File: src/rtl/i2s_tx.sv
// I2S transmitter: divides clk_i down to SCLK, serialises one stereo pair per 64-slot frame
// from a single-entry holding register, and sends a mute frame with an underrun pulse if the holder is empty.
module i2s_tx #(
  parameter int unsigned WIDTH_P    = 24,
  parameter int unsigned SCLK_DIV_P = 4
) (
  input  logic               clk_i,
  input  logic               reset_i,
  input  logic               valid_i,
  input  logic [WIDTH_P-1:0] left_i,
  input  logic [WIDTH_P-1:0] right_i,
  output logic               ready_o,
  output logic               sclk_o,
  output logic               lrclk_o,
  output logic               sdata_o,
  output logic               underrun_o
);

  localparam int unsigned DIV_W = (SCLK_DIV_P > 1) ? $clog2(SCLK_DIV_P) : 1;
  localparam logic [DIV_W-1:0] DIV_MAX = DIV_W'(SCLK_DIV_P - 1);
  localparam logic [5:0] LEFT_HI  = 6'(WIDTH_P);
  localparam logic [5:0] RIGHT_LO = 6'd33;
  localparam logic [5:0] RIGHT_HI = 6'(32 + WIDTH_P);
  localparam logic [5:0] LAST_SLOT = 6'd63;

  logic [DIV_W-1:0]   div, div_d;
  logic               sclk, sclk_d;
  logic [5:0]         slot, slot_d;
  logic               lrclk, lrclk_d;
  logic               sdata, sdata_d;
  logic               underrun, underrun_d;
  logic               ready, ready_d;
  logic               hold_valid, hold_valid_d;
  logic [WIDTH_P-1:0] hold_l, hold_l_d;
  logic [WIDTH_P-1:0] hold_r, hold_r_d;
  logic [WIDTH_P-1:0] act_l, act_l_d;
  logic [WIDTH_P-1:0] act_r, act_r_d;

  logic               div_tc;
  logic               fall;
  logic               boundary;
  logic               accept;
  logic [5:0]         slot_nx;
  logic [5:0]         shamt;
  logic [WIDTH_P-1:0] mask;
  logic               ser_bit;

  assign div_tc   = (div == DIV_MAX);
  assign fall     = div_tc && sclk;
  assign boundary = fall && (slot == LAST_SLOT);
  assign accept   = valid_i && ready;
  assign slot_nx  = slot + 6'd1;

  // Data bit for the slot being entered; the one-slot I2S delay puts the MSB in slot 1 / 33.
  always_comb begin
    shamt   = 6'd0;
    mask    = '0;
    ser_bit = 1'b0;
    if ((slot_nx >= 6'd1) && (slot_nx <= LEFT_HI)) begin
      shamt   = LEFT_HI - slot_nx;
      mask    = WIDTH_P'(1) << shamt;
      ser_bit = |(act_l & mask);
    end else if ((slot_nx >= RIGHT_LO) && (slot_nx <= RIGHT_HI)) begin
      shamt   = RIGHT_HI - slot_nx;
      mask    = WIDTH_P'(1) << shamt;
      ser_bit = |(act_r & mask);
    end
  end

  // Next-state for divider, frame timing and the holder/active register pair.
  always_comb begin
    div_d        = div;
    sclk_d       = sclk;
    slot_d       = slot;
    lrclk_d      = lrclk;
    sdata_d      = sdata;
    underrun_d   = 1'b0;
    hold_valid_d = hold_valid;
    hold_l_d     = hold_l;
    hold_r_d     = hold_r;
    act_l_d      = act_l;
    act_r_d      = act_r;

    div_d = div_tc ? '0 : div + DIV_W'(1);
    if (div_tc) begin
      sclk_d = ~sclk;
    end

    if (accept) begin
      hold_l_d     = left_i;
      hold_r_d     = right_i;
      hold_valid_d = 1'b1;
    end

    // A pair captured on the boundary edge itself is not seen until the next frame.
    if (boundary) begin
      if (hold_valid) begin
        act_l_d      = hold_l;
        act_r_d      = hold_r;
        hold_valid_d = 1'b0;
      end else begin
        act_l_d    = '0;
        act_r_d    = '0;
        underrun_d = 1'b1;
      end
    end

    if (fall) begin
      slot_d  = slot_nx;
      lrclk_d = slot_nx[5];
      sdata_d = ser_bit;
    end

    ready_d = ~hold_valid_d;
  end

  always_ff @(posedge clk_i or negedge reset_i) begin
    if (!reset_i) begin
      div        <= '0;
      sclk       <= 1'b0;
      slot       <= LAST_SLOT;
      lrclk      <= 1'b0;
      sdata      <= 1'b0;
      underrun   <= 1'b0;
      ready      <= 1'b1;
      hold_valid <= 1'b0;
      hold_l     <= '0;
      hold_r     <= '0;
      act_l      <= '0;
      act_r      <= '0;
    end else begin
      div        <= div_d;
      sclk       <= sclk_d;
      slot       <= slot_d;
      lrclk      <= lrclk_d;
      sdata      <= sdata_d;
      underrun   <= underrun_d;
      ready      <= ready_d;
      hold_valid <= hold_valid_d;
      hold_l     <= hold_l_d;
      hold_r     <= hold_r_d;
      act_l      <= act_l_d;
      act_r      <= act_r_d;
    end
  end

  assign ready_o    = ready;
  assign sclk_o     = sclk;
  assign lrclk_o    = lrclk;
  assign sdata_o    = sdata;
  assign underrun_o = underrun;

endmodule

File: config.mk
export PLATFORM = asap7
export DESIGN_NAME = i2s_tx
export DESIGN_NICKNAME = d
export VERILOG_FILES = /design/src/rtl/i2s_tx.sv
export SDC_FILE = /design/constraint.sdc
export NUM_CORES = 1
export LEC_CHECK = 0
export BUFFER_PORTS_ARGS = -buffer_cell BUFx2_ASAP7_75t_R
export CAP_MARGIN = 30
export CELL_PAD_IN_SITES_DETAIL_PLACEMENT = 1
export CELL_PAD_IN_SITES_GLOBAL_PLACEMENT = 1
export CORE_ASPECT_RATIO = 0.75
export CORE_MARGIN = 1.5
export CORE_UTILIZATION = 44
export CORNER = WC
export DETAILED_ROUTE_END_ITERATION = 12
export PLACE_DENSITY = 0.78
export SLEW_MARGIN = 20
export SYNTH_ARGS = -nofsm -noshare
export SYNTH_HDL_FRONTEND = slang
export SYNTH_SLANG_ARGS = --single-unit
File: constraint.sdc
# times in ps, capacitances in fF
create_clock -name clk_i -period 463 [get_ports clk_i]
set_input_delay 46.3 -clock clk_i [delete_from_list [all_inputs] [get_ports clk_i]]
set_output_delay 46.3 -clock clk_i [all_outputs]
set_load 2 [all_outputs]
==> summary.md, run 1 <==
| Metric | Value |
|---|---|
| Post-synthesis xor/xnor area fraction | `1.47%` |
| Max cap viols | `0` |
| Post-synthesis sequential area ratio | `54.8%` |
| Post-synth top area cell | `DFFASRHQNx1` |
| Async S/R FF share, synth | `100%` |
| Routability congestion estimate | `0.569` |
| Synthesized instance count | `484` |
| # nets final | `808` |
| Port Buffers | `55` |
| Type of destination of the critical path | `flip-flop` |
| Worst Hold Slack | `14.8 ps` |
| CP max stage delay | `118 ps` |
| Final period utilization | `99.1%` |
| Setup TNS | `0 ps` |
| WP data required | `561 ps` |
| Synthesized flop and latch total | `110` |
| Crit path time final | `459 ps` |
| Die ar. | `262 um2` |
| Setup Skew | `7.25 ps` |
| Run status | `finished, final reports clean` |
| Die width | `18.2 um` |
| Compound-cell area share of the yosys netlist | `16.6%` |
| Vias per cell | `6.69` |
| Hold Violations, Final | `0` |
| Peak VDD IR | `0.00160 V` |
| M2 usage in global routing | `18.9%` |
| Slowest stage cell, crit path | `DFFASRHQNx1` |
| FMAX | `2.18 GHz` |
| Comb pwr share | `9.5%` |
| Count leader, synth | `DFFASRHQNx1` |
| Core area | `168 um2` |
| Synth warnings | `1` |
| Critical-path maximum fanout | `10` |
| Simple-gate area share of the yosys netlist | `20.8%` |
| Syn Area/Cell | `0.157 um2` |
| Initial Util | `45.3%` |
| First-pass GRT wire length | `2.80 mm` |
| Synth top area share | `54.8%` |
| CTS H-Tree Depth | `3` |
| DR pass1 iterations | `4` |
| Share of cells above drive strength 1 | `30.8%` |
| Clk buf depth | `2` |
| CTS tree | `done` |
| I/O pins | `56` |
| Crit Path Category | `reg2reg` |
| Diode count | `0` |
| Tightest Pin Transition | `250 ps` |
| # DRC | `0` |
| M3 WL | `882 um` |
| Worst path bufs/invs | `1` |
| GR peak layer | `M2` |
| CP Launch Type | `flip-flop` |
| Adder-cell share of the synthesized area | `0%` |
| Row count | `41` |
| Clk sinks | `110` |
| Clock transition at path regs | `47 ps` |
| CP cell instances | `BUFx3, AND3x1, AND4x1, OR4x1, OR5x1, OA31x2, AO21x1` |
| Final Max Tran Viols | `0` |
| Pwr/cell area | `3010 mW/mm2` |
| Initial DRC Count | `133` |
| Distinct cells, synth | `28` |
| Crit path max-delay family | `simple AND/OR/NAND/NOR gates` |
| Synth-to-Final Area Change | `26.7%` |
| Antenna Violating Nets Remaining | `0` |
| Routed vias | `5647` |
| Leak pwr | `1.12 uW` |
| Commonest register cell after synthesis | `DFFASRHQNx1` |
| Psw | `85.6 uW` |
| Max-Slew Margin vs Limit | `21.9%` |
| DP Wirelength | `1.21 mm` |
| Number of global-route vias before repair | `5496` |
| M4 usage | `2.77%` |
| Die height | `14.4 um` |
| Post-layout util | `57.4%` |
| Unrepaired setup endpoints after global routing | `false` |
| Post-Place Setup Slack | `8.43 ps` |
| Hold Crit Class | `in2async` |
| Clk network pwr share | `38.6%` |
| Gr ovfl total | `0` |
| Setup ws final | `4.13 ps` |
| Wire length on M4 | `156 um` |
| CTS root buffer | `BUFx4` |
| Largest family of logic cells by synthesized area | `simple AND/OR/NAND/NOR gates` |
| M2 wire length | `649 um` |
| WL/cell | `2.07 um` |
| WL final | `1.75 mm` |
| Synth top area cells | `DFFASRHQNx1 (55%), OAI21x1 (7.8%), OR3x1 (6.5%)` |
| Post-synth top cells | `DFFASRHQNx1 (110), OR3x1 (57), NOR2x1 (56)` |
| Mapped cell area | `76.1 um2` |
| Final setup viols | `0` |
| Int Pwr | `204 uW` |
| Pin count of the biggest net entering global routing | `69` |
| Skew-Pair Late Insertion Delay | `101 ps` |
| GR Util M3 | `16.6%` |
| TritonCTS Buffers | `9` |
| Flop pwr share | `51.9%` |
| Sw Ratio | `29.4%` |
| Global Route Usage Sum | `8.30%` |
| Worst EP arrival | `557 ps` |
-- power by group through the flow --
stage	Clock (uW)	Sequential [uW]	Combinational, uW
after floorplan	0	156	5.41
after global placement	0	156	15.8
after detailed placement	0	156	16.0
after CTS	114	151	26.8
after global routing	120	151	29.3
final	112	151	27.6
-- logic make-up after synthesis --
family	count (synthesis)
compound gates	120
xor+xnor	7
buf+inv	73
flops	110
other cells	1
simple gates	173
-- worst register-to-register path, delay by kind of cell, from the launching register on --
| kind | cells | stage delay [ps] |
|---|---|---|
| flip-flops | 1 | 118 |
| AO/OA/AOI/OAI | 2 | 72 |
| AND/OR/NAND/NOR | 4 | 213 |
| buffers and inverters | 1 | 54 |
-- per-layer routing --
metal | part of all wire [%] | up-vias
M3 | 50 | 335
M6 | 0 | 0
M7 | 0 | -
M4 | 8.9 | 51
M1 | - | 2099
M5 | 3.4 | 0
M2 | 37 | 3162
-- through the flow --
step | area [um2] | power [uW] | std cells
5_1_grt | 96.4 | 301 | 844
3_5_place_dp | 87.2 | 172 | 727
6_report | 96.4 | 291 | 844
2_1_floorplan | 80.9 | 162 | 593
3_3_place_gp | 87.2 | 172 | 727
4_1_cts | 96.3 | 292 | 843
-- cells in the final DEF (no fill, tap or decap), types with 4 or more instances in the layout --
cell type,n
BUFx3,13
BUFx4,9
INVx1,36
AO32x1,5
OR3x1,57
XNOR2x2,6
BUFx2,170
DFFASRHQNx1,110
AO21x1,51
AND3x1,4
OAI21x1,51
AND2x2,11
BUFx6f,6
NOR2x1,56
AND4x1,12
OR5x1,10
NAND2x1,8
OA21x2,4
TIEHIx1,110
OR4x1,9
-- final timing paths --
check	start	to	slack, ps	depth (start not counted)
max	slot[0]	sdata_o	4	7
min	reset_i	underrun_o	15	3
max reg2reg	slot[0]	sdata_o	4	7
min reg2reg	act_l[13]	act_l[13]	81	1
max in group asynchronous	reset_i	act_r[20]	271	4
min in group clk_i	left_i[5]	hold_l[5]	20	4
-- repair_timing --
item | 4_1_cts | 5_1_grt
hold buffers | 99 | 0
gates resized for setup | 0 | 2
hold endpoints to repair | 107 | 0
setup buffers | 1 | 1
gates cloned | 0 | 0
endpoints found under the setup margin | 1 | 3
-- state kept, by name (all words and copies together) (netlist names) --
name / count
act_l: 24
act_r: 24
hold_l: 24
hold_r: 24
slot: 6
div: 2
hold_valid: 1
lrclk_o: 1
ready_o: 1
sclk_o: 1
sdata_o: 1
underrun_o: 1
-- final cells by class --
cell class	instances	area, um2
repair buffers	189	14.5
clock inverters	4	0.569
well taps	82	2.39
flip-flops and latches	110	41.7
fillers	1231	71.5
tie cells	110	4.81
inverters	37	1.63
multi-input cells	300	29.6
clock buffers	12	1.24
No activity file was read; power rests on OpenSTA's default activity.
==> run 2, diff against run 1 <==
- PLACE_DENSITY: 0.78 -> 0.9
==> summary.md, run 2 (same netlist as run 1, synthesis figures left out) <==
| Metric | Value |
|---|---|
| Setup ws final | `-1.65 ps` |
| Total chip power | `303 uW` |
| CTS H-Tree Depth | `3` |
| FMAX | `2.15 GHz` |
| WL/cell | `2.10 um` |
| Max-Slew Margin vs Limit | `25.3%` |
| Die ar. | `262 um2` |
| Clk buf depth | `2` |
| Clk sinks | `110` |
| Hold Crit Class | `in2async` |
| CP Launch Type | `flip-flop` |
| M3 WL | `892 um` |
| Critical-path maximum fanout | `13` |
| Share of cells above drive strength 1 | `31.9%` |
| Worst EP arrival | `532 ps` |
| # DRC | `0` |
| R2R Path Start | `slot[2]` |
| First-pass GRT wire length | `2.80 mm` |
| Top cell by count, worst path | `OR3x1` |
| Core area | `168 um2` |
| Max cap viols | `0` |
| Crit path max-delay family | `simple AND/OR/NAND/NOR gates` |
| CP max stage delay | `124 ps` |
| Routed vias | `5729` |
| R2R setup slack | `-2 ps` |
| Global Route Usage Sum | `8.08%` |
| WL final | `1.78 mm` |
| Pwr/cell area | `3100 mW/mm2` |
| Clock transition at path regs | `48 ps` |
| Failing checks | `setup timing` |
| Final Max Tran Viols | `0` |
| Worst Setup SP | `slot[2]` |
| Uppermost routed layer | `M5` |
| Row count | `41` |
| CTS tree | `done` |
| M2 wire length | `651 um` |
| Synth-to-Final Area Change | `28.1%` |
| Gr ovfl total | `0` |
| Die height | `14.4 um` |
| Worst path bufs/invs | `1` |
| Peak VDD IR | `0.00185 V` |
| Dpl cells | `723` |
| Wire length on M4 | `190 um` |
| WP data required | `530 ps` |
| Setup Skew | `9.34 ps` |
| Hold Violations, Final | `0` |
| Fillcell total | `1214` |
| CP cell instances | `OR3x1, OR3x1, OR3x2, BUFx6f, OR3x1, OAI21x1` |
| Slowest stage cell, crit path | `DFFASRHQNx1` |
| I/O pins | `56` |
| Final period utilization | `100%` |
| Fin cells | `848` |
| Run status | `complete, but fails checks` |
| Commonest non-fill, non-tap cell in the layout | `BUFx2` |
| Tightest Pin Transition | `239 ps` |
| # nets final | `812` |
| DP Wirelength | `1.20 mm` |
| Antenna Violating Nets Remaining | `0` |
| Final setup viols | `2` |
| DR pass1 iterations | `4` |
| Type of destination of the critical path | `flip-flop` |
| Initial DRC Count | `126` |
| Diode count | `0` |
| Crit path time final | `465 ps` |
| Vias per cell | `6.76` |
| Die width | `18.2 um` |
| Unrepaired setup endpoints after global routing | `true` |
| Initial Util | `45.3%` |
| Most frequent cells in the layout | `BUFx2 (167), DFFASRHQNx1 (110), TIEHIx1 (110)` |
| CTS root buffer | `BUFx4` |
| Number of global-route vias before repair | `5565` |
| Pin count of the biggest net entering global routing | `75` |
| Routability congestion estimate | `0.665` |
| Skew-Pair Late Insertion Delay | `101 ps` |
| Crit Path Category | `reg2reg` |
| Leak pwr | `1.16 uW` |
| TritonCTS Buffers | `9` |
| Port Buffers | `55` |
[run 2: cell types whose count changed in the layout (fill, tap and decap cells not counted), sizes merged]
cell	before	now
BUF	201	205
[run 2: area by class of cell]
| type | count | area, um2 | share of cell area, % |
|---|---|---|---|
| Clock buffer | 12 | 1.44 | 1.48 |
| Tap cell | 82 | 2.39 | 2.45 |
| Sequential cell | 110 | 41.7 | 42.7 |
| Multi-Input combinational cell | 300 | 29.8 | 30.5 |
| Clock inverter | 4 | 0.642 | 0.658 |
| Tie cell | 110 | 4.81 | 4.93 |
| Timing Repair Buffer | 193 | 15.2 | 15.6 |
| Inverter | 37 | 1.65 | 1.69 |
[run 2: power breakdown]
part | leakage (uW) | total [uW] | internal (uW) | switching (uW)
Clock | 0.0323 | 124 | 49.5 | 74.8
Combinational | 0.865 | 27.4 | 12.9 | 13.6
Sequential | 0.265 | 151 | 151 | 0
[run 2: per-stage QoR]
stage / utilization (%) / setup WS [ps] / TNS [ps] / instance area [um2] / hold slack, ps
2_1_floorplan: - / -3.09 / -56.5 / 80.9 / 3.46
5_1_grt: 58.1 / -10.3 / -212 / 97.6 / 2.27
6_report: 58.1 / -1.65 / -1.82 / 97.6 / 0.364
4_1_cts: 57.4 / 0.258 / 0 / 96.4 / 4.64
3_3_place_gp: 51.9 / 13.6 / 0 / 87.2 / 82.4
3_5_place_dp: 51.9 / 5.16 / 0 / 87.2 / 81.2
[run 2: repair_timing]
item / in CTS / in global routing
hold buffers: 97 / 0
gates resized for setup: 0 / 14
cloned: 0 / 2
pin swaps: 0 / 8
hold endpoints to repair: 113 / 0
setup buffers: 1 / 9
endpoints found under the setup margin: 1 / 36
[run 2: metal layers]
layer  vias to the layer above  track usage, %
M1                        2107               -
M2                        3194            18.9
M3                         386            16.3
M4                          42            2.68
M5                           0            1.75
M6                           0               0
M7                           -               0
[run 2: final timing paths]
check | end | cells after the start
worst min register to register | act_r[7] | 1
worst min-delay path | hold_l[17] | 2
min in group clk_i | hold_r[4] | 3
max in group asynchronous | act_l[23] | 3
worst max-delay path | act_r[17] | 6
worst max register to register | act_r[17] | 6
==> run 3, diff against run 2 <==
- CORE_ASPECT_RATIO: 0.75 -> 0.5
==> summary.md, run 3 (same netlist as run 1, synthesis figures left out) <==
| Metric | Value |
|---|---|
| Share of cells above drive strength 1 | `30.9%` |
| Run status | `finished, final reports clean` |
| R2r endpoint | `sdata_o` |
| Max-Slew Margin vs Limit | `53.6%` |
| Hold Violations, Final | `0` |
| Max cap viols | `0` |
| Wire length on M4 | `193 um` |
| Fillcell total | `1183` |
| Gr ovfl total | `0` |
| Initial DRC Count | `129` |
| Setup ws final | `6.02 ps` |
| Crit path to | `sdata_o` |
| Core area | `171 um2` |
| CTS tree | `done` |
| Routability congestion estimate | `0.575` |
| CP Launch Type | `flip-flop` |
| Peak VDD IR | `0.00143 V` |
| R2R cell count | `7` |
| Pin count of the biggest net entering global routing | `51` |
| Post-route cell area | `96.9 um2` |
| FMAX | `2.19 GHz` |
| Comb pwr share | `9.2%` |
| R2R setup slack | `6 ps` |
| Tightest Pin Transition | `148 ps` |
| Synth-to-Final Area Change | `27.2%` |
| Dpl cell area | `87.0 um2` |
| Final setup viols | `0` |
| Diode count | `0` |
| Antenna Violating Nets Remaining | `0` |
| Total chip power | `307 uW` |
| Final period utilization | `98.7%` |
| Critical-path maximum fanout | `13` |
| Most frequent cells in the layout | `BUFx2 (172), DFFASRHQNx1 (110), TIEHIx1 (110)` |
| Crit Path Category | `reg2reg` |
| Global Route Usage Sum | `8.44%` |
| M2 wire length | `667 um` |
| Setup TNS | `0 ps` |
| Initial Util | `44.6%` |
| Worst Setup SP | `slot[1]` |
| CTS H-Tree Depth | `3` |
| Routed vias | `5764` |
| Type of destination of the critical path | `flip-flop` |
| Hold Crit Class | `in2async` |
| Leak pwr | `1.14 uW` |
| Flop pwr share | `49.1%` |
| Row count | `34` |
| Post-Place Setup Slack | `16.6 ps` |
| Skew-Pair Late Insertion Delay | `105 ps` |
| Worst EP arrival | `566 ps` |
| Clk network pwr share | `41.7%` |
| Psw | `102 uW` |
| Clk buf depth | `2` |
| Commonest non-fill, non-tap cell in the layout | `BUFx2` |
| TritonCTS Buffers | `9` |
| Int Pwr | `204 uW` |
| WL final | `1.83 mm` |
| # nets final | `809` |
| Setup Skew | `11.1 ps` |
| DP Wirelength | `1.22 mm` |
| Dpl cells | `713` |
| M3 WL | `903 um` |
| Number of global-route vias before repair | `5449` |
| Fin cells | `831` |
| DR pass1 iterations | `3` |
| Die width | `21.6 um` |
| I/O pins | `56` |
| R2R Path Start | `slot[1]` |
| First-pass GRT wire length | `2.87 mm` |
| Pwr/cell area | `3170 mW/mm2` |
| CTS root buffer | `BUFx4` |
| # DRC | `0` |
| Unrepaired setup endpoints after global routing | `false` |
| Sw Ratio | `33.3%` |
| WP data required | `572 ps` |
| Crit path time final | `457 ps` |
| Vias per cell | `6.94` |
| Clock transition at path regs | `58 ps` |
| Die ar. | `266 um2` |
| Final Max Tran Viols | `0` |
| Port Buffers | `55` |
| Clk sinks | `110` |
| WL/cell | `2.20 um` |
| Die height | `12.3 um` |
run 3: changes by cell type in the layout (fill, tap and decap cells not counted), sizes merged:
| cell | change |
|---|---|
| BUF | -6 |
| CKINVDC | +1 |
| INV | +2 |
run 3: worst min-delay path by stage:
stage                           to  startpoint  cells past startpoint  slack, ps
final                      slot[2]     reset_i                      4          4
after global routing       slot[2]     reset_i                      4          2
after CTS                  slot[2]     reset_i                      4          5
after detailed placement  act_l[7]    act_l[7]                      1         82
after global placement    act_r[2]    act_r[2]                      1         82
after floorplan            ready_o     reset_i                      0          3
run 3: power groups by stage:
| stage | logic (uW) | clock network, uW | registers [uW] |
|---|---|---|---|
| floorplan | 5.41 | 0 | 156 |
| global placement | 15.8 | 0 | 156 |
| detailed placement | 16.0 | 0 | 156 |
| CTS | 27.3 | 127 | 151 |
| global route | 30.0 | 134 | 151 |
| finish | 28.1 | 128 | 151 |
run 3: final cells by class:
cell class              instances  area [um2]  share of cell area, %
inverters                      37        1.63                   1.69
clock inverters                 7        1.36                   1.40
flip-flops and latches        110        41.7                   43.1
well taps                      68        1.98                   2.05
multi-input cells             300        29.6                   30.6
tie cells                     110        4.81                   4.97
repair buffers                190        14.8                   15.3
clock buffers                   9       0.919                  0.948
run 3: what timing repair did:
action / 4_1_cts / 5_1_grt
endpoints found under the hold margin: 104 / 0
setup buffers: 0 / 2
hold buffers: 100 / 0
endpoints found under the setup margin: 0 / 19
run 3: worst max-delay path: stages, from the launching register on:
cell         delay, ps
DFFASRHQNx1        121
BUFx6f              48
NAND2x1             45
OR5x1               53
OAI21x1             18
OR5x1               72
OR4x1               62
AO21x1              39
run 3: per-stage QoR:
stage / hold slack (ps) / util [%]
6_report: 3.61 / 56.8
4_1_cts: 4.51 / 56.7
3_5_place_dp: 82.2 / 51.0
2_1_floorplan: 3.46 / -
5_1_grt: 2.05 / 56.8
3_3_place_gp: 82.2 / 51.0
run 3: layer usage:
layer	GRT usage (%)	up-vias	share of wire [%]
M2	19.6	3199	37
M5	2.26	2	3.2
M4	2.27	57	11
M1	-	2101	-
M6	0	0	0.11
M7	0	-	0
M3	17.0	405	49
